==> src/rtl/fetch_pkg.sv <==
// Shared fetch-path types and constants: the {PC, instruction} entry, the
// memory response latency, and the reset/valid/zero encodings of the core.
package fetch_pkg;

  localparam int unsigned FETCH_AW  = 32;
  localparam int unsigned FETCH_DW  = 32;
  localparam int unsigned FETCH_LAT = 1;

  localparam logic        RST_EN     = 1'b1;
  localparam logic        INST_VALID = 1'b1;
  localparam logic [31:0] ZERO_WORD  = 32'h0000_0000;

  typedef struct packed {
    logic [FETCH_AW-1:0] pc;
    logic [FETCH_DW-1:0] inst;
  } fetch_entry_t;

  function automatic int unsigned cnt_width(input int unsigned depth);
    return $clog2(depth) + 1;
  endfunction

endpackage

==> src/rtl/resp_fifo.sv <==
// Small circular buffer of fetch entries; clear (or reset) empties it at the edge.
// Read is combinational from the head; push and pop may occur in the same cycle.
module resp_fifo
  import fetch_pkg::*;
#(
  parameter int unsigned DEPTH = 2,
  parameter int unsigned CW    = cnt_width(DEPTH)
) (
  input  logic         i_clk,
  input  logic         i_rst,
  input  logic         i_clear,
  input  logic         i_push,
  input  fetch_entry_t i_push_dat,
  input  logic         i_pop,
  output fetch_entry_t o_head,
  output logic [CW-1:0] o_count
);

  localparam int unsigned PW = $clog2(DEPTH);

  fetch_entry_t  r_mem [DEPTH];
  logic [PW-1:0] r_rd_ptr;
  logic [PW-1:0] r_wr_ptr;
  logic [CW-1:0] r_count;

  // Storage carries no reset; validity is tracked entirely by r_count.
  always_ff @(posedge i_clk) begin
    if (i_push && !i_clear && !i_rst) begin
      r_mem[r_wr_ptr] <= i_push_dat;
    end
  end

  always_ff @(posedge i_clk) begin
    if (i_rst || i_clear) begin
      r_rd_ptr <= '0;
      r_wr_ptr <= '0;
      r_count  <= '0;
    end else begin
      if (i_push) begin
        r_wr_ptr <= r_wr_ptr + 1'b1;
      end
      if (i_pop) begin
        r_rd_ptr <= r_rd_ptr + 1'b1;
      end
      case ({i_push, i_pop})
        2'b10:   r_count <= r_count + CW'(1);
        2'b01:   r_count <= r_count - CW'(1);
        default: r_count <= r_count;
      endcase
    end
  end

  assign o_head  = r_mem[r_rd_ptr];
  assign o_count = r_count;

endmodule

==> src/rtl/inst_resp_buf.sv <==
// Pairs each fired PC with the instruction word returning one cycle later,
// bypassing when empty and buffering under STALL; IC_READY reserves a slot per in-flight fetch.
module inst_resp_buf
  import fetch_pkg::*;
#(
  parameter int unsigned DEPTH = 2,
  parameter int unsigned AW    = FETCH_AW,
  parameter int unsigned DW    = FETCH_DW
) (
  input  logic          CLK,
  input  logic          RST,
  input  logic [AW-1:0] PC_I,
  input  logic          IV_I,
  output logic          IC_READY,
  input  logic [DW-1:0] INST_RDATA,
  input  logic          STALL,
  input  logic          FLUSH,
  output logic [AW-1:0] PC_O,
  output logic [DW-1:0] INST_O,
  output logic          IV_O
);

  localparam int unsigned CW = cnt_width(DEPTH);

  logic          r_pend_vld;
  logic [AW-1:0] r_pend_pc;

  logic          w_rst;
  logic          w_fire;
  logic          w_deq;
  logic          w_push;
  logic          w_pop;
  logic          w_fifo_nonempty;
  logic          w_bypass_taken;
  logic [CW-1:0] w_count;
  logic [CW:0]   w_reserved;
  fetch_entry_t  w_arrive;
  fetch_entry_t  w_head;
  fetch_entry_t  w_present;

  assign w_rst           = (RST == RST_EN);
  assign w_fifo_nonempty = (w_count != '0);

  assign w_arrive.pc   = r_pend_pc;
  assign w_arrive.inst = INST_RDATA;

  // Every in-flight response already owns a slot, so a returning word is never dropped.
  assign w_reserved = {1'b0, w_count} + (r_pend_vld ? (CW+1)'(FETCH_LAT) : '0);
  assign IC_READY   = !w_rst && !FLUSH && (w_reserved < (CW+1)'(DEPTH));
  assign w_fire     = IV_I && IC_READY;

  always_comb begin
    w_present = w_head;
    IV_O      = ~INST_VALID;
    if (w_fifo_nonempty) begin
      w_present = w_head;
      IV_O      = INST_VALID;
    end else if (r_pend_vld) begin
      w_present = w_arrive;
      IV_O      = INST_VALID;
    end
    if (w_rst || FLUSH) begin
      IV_O = ~INST_VALID;
    end
  end

  assign PC_O   = w_rst ? AW'(ZERO_WORD) : w_present.pc;
  assign INST_O = w_rst ? DW'(ZERO_WORD) : w_present.inst;

  assign w_deq          = IV_O && !STALL;
  assign w_pop          = w_deq && w_fifo_nonempty;
  assign w_bypass_taken = w_deq && !w_fifo_nonempty;
  assign w_push         = r_pend_vld && !w_bypass_taken && !FLUSH && !w_rst;

  always_ff @(posedge CLK) begin
    if (w_rst || FLUSH) begin
      r_pend_vld <= 1'b0;
    end else begin
      r_pend_vld <= w_fire;
    end
  end

  always_ff @(posedge CLK) begin
    if (w_fire) begin
      r_pend_pc <= PC_I;
    end
  end

  resp_fifo #(
    .DEPTH (DEPTH),
    .CW    (CW)
  ) u_fifo (
    .i_clk      (CLK),
    .i_rst      (w_rst),
    .i_clear    (FLUSH),
    .i_push     (w_push),
    .i_push_dat (w_arrive),
    .i_pop      (w_pop),
    .o_head     (w_head),
    .o_count    (w_count)
  );

endmodule

==> config.mk <==
export PLATFORM = asap7
export DESIGN_NAME = inst_resp_buf
export DESIGN_NICKNAME = d
export VERILOG_FILES = /design/src/rtl/fetch_pkg.sv /design/src/rtl/resp_fifo.sv /design/src/rtl/inst_resp_buf.sv
export SDC_FILE = /design/constraint.sdc
export NUM_CORES = 1
export LEC_CHECK = 0
export BUFFER_PORTS_ARGS = -buffer_cell BUFx2_ASAP7_75t_R
export CORE_MARGIN = 1.2
export CORE_UTILIZATION = 42
export CORNER = WC
export DETAILED_ROUTE_END_ITERATION = 10
export GPL_TIMING_DRIVEN = 0
export PLACE_DENSITY = 0.63
export SETUP_SLACK_MARGIN = 5.0
export SLEW_MARGIN = 20
export SYNTH_ARGS = -nofsm -noshare
export SYNTH_HDL_FRONTEND = slang
export SYNTH_HIERARCHICAL = 1
export SYNTH_MINIMUM_KEEP_SIZE = 0
export SYNTH_SLANG_ARGS = --single-unit
==> constraint.sdc <==
# times in ps, capacitances in fF
create_clock -name CLK -period 600 [get_ports CLK]
set_input_delay 30 -clock CLK [delete_from_list [all_inputs] [get_ports CLK]]
set_output_delay 30 -clock CLK [all_outputs]
set_load 3 [all_outputs]
=== Yosys cells after proc, flatten, opt, wreduce, memory -nomap -nowiden ===
Memory sizes are Yosys's and may differ from the RTL's. A register that Yosys moved wholly into a read port is not among the register bits.
Cells that the tools add are included.

* Memories kept: 1
* Input bits: 69
* Memory bits (writable): 128
* Bits in latches: 0
* Memory bits (read-only): 0
* Flip-flop bits (word level): 37
* Output and inout bits: 66

{| class="wikitable"
|+ Memory list
! name !! words !! bits a word !! rd ports !! clocked after memory_dff !! wr ports !! line !! source
|-
| u_fifo.r_mem || 2 || 64 || 1 || 1 || 1 || resp_fifo.sv:21 || <nowiki>fetch_entry_t r_mem [DEPTH];</nowiki>
|}

* Multiply operators: 0
* $add $sub $neg: 5
* Order comparisons: 1
* Reduce and logical (&&, ||, !) cells: 19
* Divide/modulo/power cells: 0
* Equal/unequal tests: 2
* Shift-type cells: 0
* Muxes and demuxes: 13
* Bitwise logic cells: 0

{| class="wikitable"
|+ Operator list
! operator !! count
|-
| two-way mux 64 bit || 2
|-
| two-way mux 32 bit || 2
|-
| logical AND 1 bit || 11
|-
| two-way mux 1 bit || 8
|-
| logical NOT 1 bit || 5
|-
| one-hot mux 2 bit (2 select lines) || 1
|-
| nonzero test 2 bit || 2
|-
| adder 2 x 1 -> 3 bit || 1
|-
| < comparator 3 x 2 -> 1 bit (second input constant) || 1
|-
| adder 1 bit (second input constant) || 2
|-
| adder 2 x 1 -> 2 bit (second input constant) || 1
|-
| == test 2 x 1 -> 1 bit (second input constant) || 1
|-
| == test 2 bit (second input constant) || 1
|-
| subtractor 2 x 1 -> 2 bit (second input constant) || 1
|-
| logical OR 1 bit || 1
|}

=== Longest topological paths before layout ===
Gate-level depths: netlist of run 1.

* Word-level depth: 13
* Gate-level depth with buffers: 8
* Depth with buffers taken out: 8

=== Hierarchy ===
The synthesis of run 1 kept the hierarchy.

{| class="wikitable"
|+ Modules (own cells, without submodules)
! module !! times used !! area each (µm²) !! cells an instance !! sequential area each (µm²)
|-
| resp_fifo || 1 || 91.737 || 644 || 38.783
|-
| inst_resp_buf || 1 || 38.987 || 368 || 9.623
|}

=== Least setup slack after synthesis of run 1 ===
No wires, ideal clock.

* Path kind: register to register
* Start: register r_pend_vld
* End: memory u_fifo/r_mem[0][27] in the netlist's numbering
* Setup slack: 149.1 ps
* Cell stages (with the launch flop): 8
* Clock period less this slack: 450.9 ps
* Arrival: 422.7 ps
* Library setup time: 28.1 ps
* Path through: DFFHQNx1 > INVx1 > BUFx2 > AND3x1 > AND3x4 > BUFx4f > BUFx3 > AO21x2

* Word-level cells in the longest chain between the ends: 13

{| class="wikitable"
|+ RTL lines
! item !! line !! source
|-
| start, declared || inst_resp_buf.sv:25 || <nowiki>logic r_pend_vld;</nowiki>
|-
| start signal, assigned || inst_resp_buf.sv:79 || <nowiki>r_pend_vld <= w_fire;</nowiki>
|-
| two-way mux 1 bit || inst_resp_buf.sv:58 || <nowiki>end else if (r_pend_vld) begin</nowiki>
|-
| two-way mux 1 bit || inst_resp_buf.sv:55 || <nowiki>if (w_fifo_nonempty) begin</nowiki>
|-
| two-way mux 1 bit || inst_resp_buf.sv:62 || <nowiki>if (w_rst || FLUSH) begin</nowiki>
|-
| logical AND 1 bit || inst_resp_buf.sv:70 || <nowiki>assign w_deq = IV_O && !STALL;</nowiki>
|-
| logical AND 1 bit || inst_resp_buf.sv:72 || <nowiki>assign w_bypass_taken = w_deq && !w_fifo_nonempty;</nowiki>
|-
| logical NOT 1 bit || inst_resp_buf.sv:73 || <nowiki>assign w_push = r_pend_vld && !w_bypass_taken && !FLUSH && !w_rst;</nowiki>
|-
| logical AND 1 bit (*) (3 in series) || inst_resp_buf.sv:73 ||
|-
| net w_push || inst_resp_buf.sv:31 || <nowiki>logic w_push;</nowiki>
|-
| logical AND 1 bit (*) (2 in series) || resp_fifo.sv:28 || <nowiki>if (i_push && !i_clear && !i_rst) begin</nowiki>
|-
| two-way mux 1 bit (*) || resp_fifo.sv:28 ||
|-
| two-way mux 1 bit (implied by the code) (*) || resp_fifo.sv:29 || <nowiki>r_mem[r_wr_ptr] <= i_push_dat;</nowiki>
|-
| end, declared || resp_fifo.sv:21 ||
|}

The timed path passes the listed nets; every way through them passes the cells marked *.

=== Worst setup path in the final report of run 1 ===
* Start: register u_fifo.r_count[0], in the netlist u_fifo/o_count[0]
* End: output PC_O[30]

* Word-level cells in the longest chain between the ends: 3

{| class="wikitable"
|+ RTL lines
! item !! line !! source
|-
| start, declared || resp_fifo.sv:24 || <nowiki>logic [CW-1:0] r_count;</nowiki>
|-
| start signal, assigned || resp_fifo.sv:46 || <nowiki>2'b10: r_count <= r_count + CW'(1);</nowiki>
|-
| start signal, assigned || resp_fifo.sv:47 || <nowiki>2'b01: r_count <= r_count - CW'(1);</nowiki>
|-
| start signal, assigned || resp_fifo.sv:48 || <nowiki>default: r_count <= r_count;</nowiki>
|-
| nonzero test 2 bit || inst_resp_buf.sv:42 || <nowiki>assign w_fifo_nonempty = (w_count != '0);</nowiki>
|-
| two-way mux 64 bit || inst_resp_buf.sv:55 ||
|-
| two-way mux 32 bit || inst_resp_buf.sv:67 || <nowiki>assign PC_O = w_rst ? AW'(ZERO_WORD) : w_present.pc;</nowiki>
|-
| end, declared || inst_resp_buf.sv:18 || <nowiki>output logic [AW-1:0] PC_O,</nowiki>
|}

No other way between the ends.

==> results of run 1 <==
## per-stage QoR
stage               setup slack [ps]  hold WS (ps)  cells  cell area, um^2  power, uW
global placement                69.9          68.2   1273              144        478
detailed placement              65.3          68.5   1273              144        479
CTS                             19.8          5.20   1532              168        789
global route                    8.49          2.37   1532              168        806
finish                          32.1          6.93   1532              168        785
floorplan                        149          42.7   1012              131        450
## power by group through the flow
stage | logic, uW | clock network (uW) | registers, uW
after global placement | 149 | 0 | 329
final | 175 | 290 | 320
after global routing | 184 | 300 | 322
after CTS | 175 | 293 | 321
after detailed placement | 149 | 0 | 329
after floorplan | 123 | 0 | 327
## cells in the mapped netlist (all sizes together)
| cell | count |
|---|---|
| INV | 106 |
| NOR2 | 162 |
| AOI21 | 33 |
| OA211 | 2 |
| AOI211 | 1 |
| DFFHQN | 166 |
| OR3 | 4 |
| OA21 | 97 |
| XNOR2 | 4 |
| NAND2 | 64 |
| AND2 | 68 |
| BUF | 76 |
| OR4 | 1 |
| AND3 | 36 |
| AO21 | 192 |
## cell usage in the layout (no fill, tap or decap)
master	synthesis	final
DFFHQNx1	166	166
BUFx4f	2	3
OA21x2	97	97
AO21x1	83	83
AND2x2	67	67
AND3x4	2	2
OR4x1	1	1
AND3x1	34	34
OA211x2	2	2
AOI21x1	33	33
XNOR2x2	4	4
BUFx4	0	1
NAND2x1	64	64
NOR2x2	101	101
BUFx2	35	396
BUFx10	0	17
AND2x4	1	1
INVx6	0	1
AO21x2	109	109
INVx1	106	106
INVx5	0	1
BUFx3	19	20
OR3x1	4	4
BUFx12f	14	14
AOI211x1	1	1
NOR2x1	61	61
BUFx24	0	6
CKINVDCx5p33	0	3
BUFx6f	6	6
## routing by layer
metal  wire length [um]  up-vias  share of wire  GRT usage
M3                 1320      349           0.48      0.171
M5                   78        0          0.028     0.0226
M7                    0        -              0          0
M4                  165       79          0.060     0.0193
M2                 1200     4944           0.43      0.193
M6                    0        0              0          0
M1                    -     3993              -          -
## registers in the layout, indices dropped and copies added (netlist names), named ones only
name             flops
u_fifo/r_wr_ptr      1
u_fifo/r_rd_ptr      1
u_fifo/r_mem       128
u_fifo/o_count       2
r_pend_pc           32
r_pend_vld           1
## worst max-delay path by stage
stage | from | to | slack (ps) | cells after the start
detailed placement | r_pend_vld | u_fifo/r_mem[1][43] | 65 | 7
floorplan | r_pend_vld | u_fifo/r_mem[0][27] | 149 | 7
finish | u_fifo/o_count[0] | PC_O[30] | 32 | 7
global route | u_fifo/o_count[0] | PC_O[30] | 8 | 7
global placement | r_pend_vld | u_fifo/r_mem[1][46] | 70 | 7
CTS | register | PC_O[24] | 20 | 8
## cell type report
class,count,area (um^2),area share
clock buffers,27,6.46,0.0384
multi-input cells,664,68.7,0.408
well taps,128,3.73,0.0222
inverters,106,4.64,0.0275
clock inverters,5,1.18,0.00701
plain buffers,76,9.01,0.0535
repair buffers,360,26.2,0.156
flip-flops and latches,166,48.4,0.288
## timing repair
item / in CTS / in global routing
hold endpoints to repair: 102 / 0
setup endpoints to repair: 0 / 1
hold buffers: 227 / 0
resized for setup: 0 / 1
## critical path: cells and delay by family (launching register included)
family                 cells  cell delay [ps]
DFF                        1               89
AOI/OAI and AO/OA          1               42
and+or+nand+nor            2              100
buffers and inverters      4              182
## kinds of logic after synthesis
group / count (synthesis)
AOI/OAI and AO/OA: 325
DFF: 166
xor gates and xnor gates: 4
and+or+nand+nor: 335
buffers and inverters: 182
==> results.ini, run 1 <==
[worst_hold_path]
hold_start = INST_RDATA[31]
hold_depth = 4
hold_class = in -> reg
min_delay_worst_endpoint = u_fifo/r_mem[1][31]

[timing]
tns_ps = 0
hold_viol_final = 0
rsz0062_at_grt = no
timing.slew.headroom = 0.507
skew_ps = 8.82
worstMarginPinSlew_ps = 158
layout_worst_path_cycle_share = 0.946
setup-violations-final = 0
slew_violations = 0
period_minus_slack_ps = 568
fmax_mhz = 1760

[setup_path]
path_class = reg -> out
path_common_cell = BUFx3
crit_arrival_ps = 538
slowest_delay_ps = 89
r2r_start = r_pend_vld
crit_slowest_cell = DFFHQNx1
r2r-end = u_fifo/r_mem[0][30]
rrSetupSlack_ps = 41
r2r_cells = 8
startpoint_type = register
critPathCaptureType = output pin
worstPathCellList = INVx1 -> OR3x1 -> BUFx3 -> BUFx3 -> AO21x1 -> AND2x2 -> BUFx2
required_ps = 570
critPathMaxFanout = 10

[power_and_ir_drop]
power.switching_uw = 194
ir_drop_v = 0.00182
p_int_uw = 590
p_seq_frac = 0.408
p_comb_frac = 0.222
p_per_area_mw_per_mm2 = 4670
swShare = 0.246
p_clk_frac = 0.370
leakage_uw = 2.31

[route]
post-route-drc-count = 0
routed_wl_um = 2760
num_vias = 9365
ant_nets = 0
vias_per_cell = 6.11
dr.pass1.iters = 3
wl_per_cell_um = 1.80
drtIter0Drc = 121

[global_route]
grt_use_total = 0.0839
grt_max_degree = 17
overflow = 0
grt_pass1_wl_um = 4410
grt_pass1_vias = 9229

[logic_synthesis]
seq_area_frac_synth = 0.370
yosysTopAreaCellShare = 0.370
synthXorXnorAreaFrac = 0.00491
synth_area_leader_cell = DFFHQNx1
synth_compound_area_frac = 0.249
yosys-top-cells-area = DFFHQNx1 37%, NOR2x2 11%, AO21x2 8.5%
synthCells = 1012
synth_comb_area_leader = simple AND/OR/NAND/NOR gates
synthesis.area_um2 = 131
synthAdderAreaFrac = 0
yosysWarnings = 33
syn-num-nets = 1081
ys_ff_latch = 166
synth_cell_type_count = 23
synthSimpleGateAreaFrac = 0.272
avgSynthCellArea_um2 = 0.129

[clock_tree]
cts_setup_buffers = 0
htree_levels = 4
tritoncts = built
root_buffer = BUFx4
cts_buffers = 17
insertion_delay_ps = 126
clock_path_buffers = 2
cts_sinks = 166
path_clk_slew_ps = 24

[die]
chipHeight_um = 20.0
pin_count = 135
die_x_um = 20.0
core.rowCount = 64
die_area_um2 = 402
core_um2 = 303
initial_utilization = 0.431

[final_layout]
drive_gt1_frac = 0.606
synthToLayoutAreaGrowth_pct = 28.8
n_antenna_cell = 0
finish.utilization = 0.555
final_nets = 1460
fillers = 1706

[run_status]
status = finished clean

[placed_design]
portBuffers = 133
gp_congestion = 0.531
hpwlAfterDp_um = 1930

[run]
drv_cap = 0

Note: power is estimated with default switching activity, not from simulation.
==> run 2, diff against run 1 <==
--- a/config.mk
+++ b/config.mk
@@ -11,7 +11,7 @@
 export CORNER = WC
 export DETAILED_ROUTE_END_ITERATION = 10
 export GPL_TIMING_DRIVEN = 0
-export PLACE_DENSITY = 0.63
+export PLACE_DENSITY = 0.65
 export SETUP_SLACK_MARGIN = 5.0
 export SLEW_MARGIN = 20
 export SYNTH_ARGS = -nofsm -noshare
==> constraint.sdc (replaced) <==
# times in ps, capacitances in fF
create_clock -name CLK -period 490 [get_ports CLK]
set_input_delay 24.5 -clock CLK [delete_from_list [all_inputs] [get_ports CLK]]
set_output_delay 24.5 -clock CLK [all_outputs]
set_load 3 [all_outputs]
==> results.ini, run 2 (synthesis gave the netlist of run 1 again) <==
[route]
post-route-drc-count = 0
routed_wl_um = 3040
ant_nets = 0
wl_per_cell_um = 1.95
drtIter0Drc = 151
dr.pass1.iters = 4
num_vias = 9687
vias_per_cell = 6.22

[die]
pin_count = 135
core_um2 = 303
initial_utilization = 0.431
die_area_um2 = 402
chipHeight_um = 20.0
core.rowCount = 64
die_x_um = 20.0

[global_route]
overflow = 0
grt_pass1_wl_um = 4560
grt_use_total = 0.0876
grt_pass1_vias = 9219
grt_max_degree = 17

[final_layout]
final_cell_mix = 308 x BUFx2, 166 x DFFHQNx1, 109 x AO21x2, 106 x NOR2x2, 103 x INVx1
n_antenna_cell = 0
largest_register_ffs = 128
regArea_um2 = 48.4
fillers = 1569
drive_gt1_frac = 0.622
top_register = u_fifo/r_mem
synthToLayoutAreaGrowth_pct = 38.8
final_nets = 1486
multi_input_area_um2 = 70.6
final_common_cell = BUFx2
stdcell_area_um2 = 182

[timing]
tns_ps = -669
hold_ws_ps = 7.92
period_minus_slack_ps = 509
timing.slew.headroom = 0.480
fmax_mhz = 1970
worstMarginPinSlew_ps = 166
hold_viol_final = 0
layout_worst_path_cycle_share = 1.04
setup_slack_ps = -18.6
slew_violations = 0
skew_ps = 8.48
rsz0062_at_grt = yes
setup-violations-final = 77

[power_and_ir_drop]
power_uw = 947
p_per_area_mw_per_mm2 = 5220
ir_drop_v = 0.00216
power.switching_uw = 242
swShare = 0.255
p_seq_frac = 0.415
p_comb_frac = 0.245
p_int_uw = 703
leakage_uw = 2.79
p_clk_frac = 0.340

[setup_path]
required_ps = 466
critPathCaptureType = output pin
path_common_cell = BUFx6f
worstPathCellList = INVx2 -> OR3x2 -> BUFx6f -> BUFx12f -> OA211x2 -> BUFx3 -> BUFx6f
path_class = reg -> out
slowest_delay_ps = 89
startpoint_type = register
crit_arrival_ps = 484
crit_slowest_cell = DFFHQNx1
critPathMaxFanout = 5
r2r_start = u_fifo/o_count[0]
crit_path_start = u_fifo/o_count[0]

[clock_tree]
cts_buffers = 17
root_buffer = BUFx4
tritoncts = built
insertion_delay_ps = 126
htree_levels = 4
clock_path_buffers = 2
cts_sinks = 166
path_clk_slew_ps = 26

[placed_design]
hpwlAfterDp_um = 1950
portBuffers = 133
gp_congestion = 0.528
dpl-instance-area_um2 = 144

[run_status]
status = complete, but fails checks
violations = negative setup slack

[worst_hold_path]
hold_class = in -> reg
hold_start = PC_I[8]

[run]
drv_cap = 0

## run 2: changes by cell type in the layout (fill, tap and decap cells not counted), sizes merged
cell	change
INV	+3
NOR2	+1
CKINVDC	-1
BUF	+23
## run 2: worst paths after layout
kind / endpoint / slack, ps / depth (start not counted)
min reg2reg: u_fifo/r_mem[1][57] / 105 / 2
max: PC_O[24] / -19 / 7
min: r_pend_pc[8] / 8 / 5
max reg2reg: u_fifo/r_mem[1][47] / -3 / 12
## run 2: power groups by stage
stage                     logic, uW  clock network [uW]  registers [uW]
final                           233                 322             393
after detailed placement        183                   0             403
after global routing            243                 334             395
after CTS                       232                 324             393
after global placement          182                   0             403
after floorplan                 151                   0             400
## run 2: metal layers
metal  vias up  routed length (um)  GRT usage
M7           -                   0          0
M3         387                1470      0.179
M1        4046                   -          -
M2        5177                1290      0.202
M6           0                   0          0
M4          77                 202     0.0216
M5           0                  79     0.0210
## run 2: worst max-delay path, delay by kind of cell, from the launching register on
family / cells / cell delay, ps
buf+inv: 5 / 149
flops: 1 / 89
simple gates: 1 / 66
compound gates: 1 / 50
## run 2: per-stage QoR
| step | utilization | setup WS, ps | std cells |
|---|---|---|---|
| final | 0.599 | -18.6 | 1558 |
| after global routing | 0.599 | -34.4 | 1558 |
| after CTS | 0.580 | -22.2 | 1527 |
| after detailed placement | 0.475 | -44.7 | 1273 |
| after global placement | 0.475 | -45.1 | 1273 |
| after floorplan | - | 39.1 | 1012 |
## run 2: what timing repair did
action	4_1_cts	5_1_grt
hold endpoints to repair	102	1
setup endpoints to repair	194	186
pin swaps	20	4
gates resized for setup	215	73
setup buffers	18	17
hold buffers	201	1
cloned	5	15
## run 2: layout make-up
| type | instances | share of cell area |
|---|---|---|
| multi-input combinational | 665 | 0.389 |
| sequential | 166 | 0.267 |
| clock buffer | 25 | 0.0302 |
| clock inverter | 7 | 0.00651 |
| timing repair buffer | 388 | 0.198 |
| inverter | 106 | 0.0258 |
| buffer | 73 | 0.0632 |
| tap | 128 | 0.0206 |
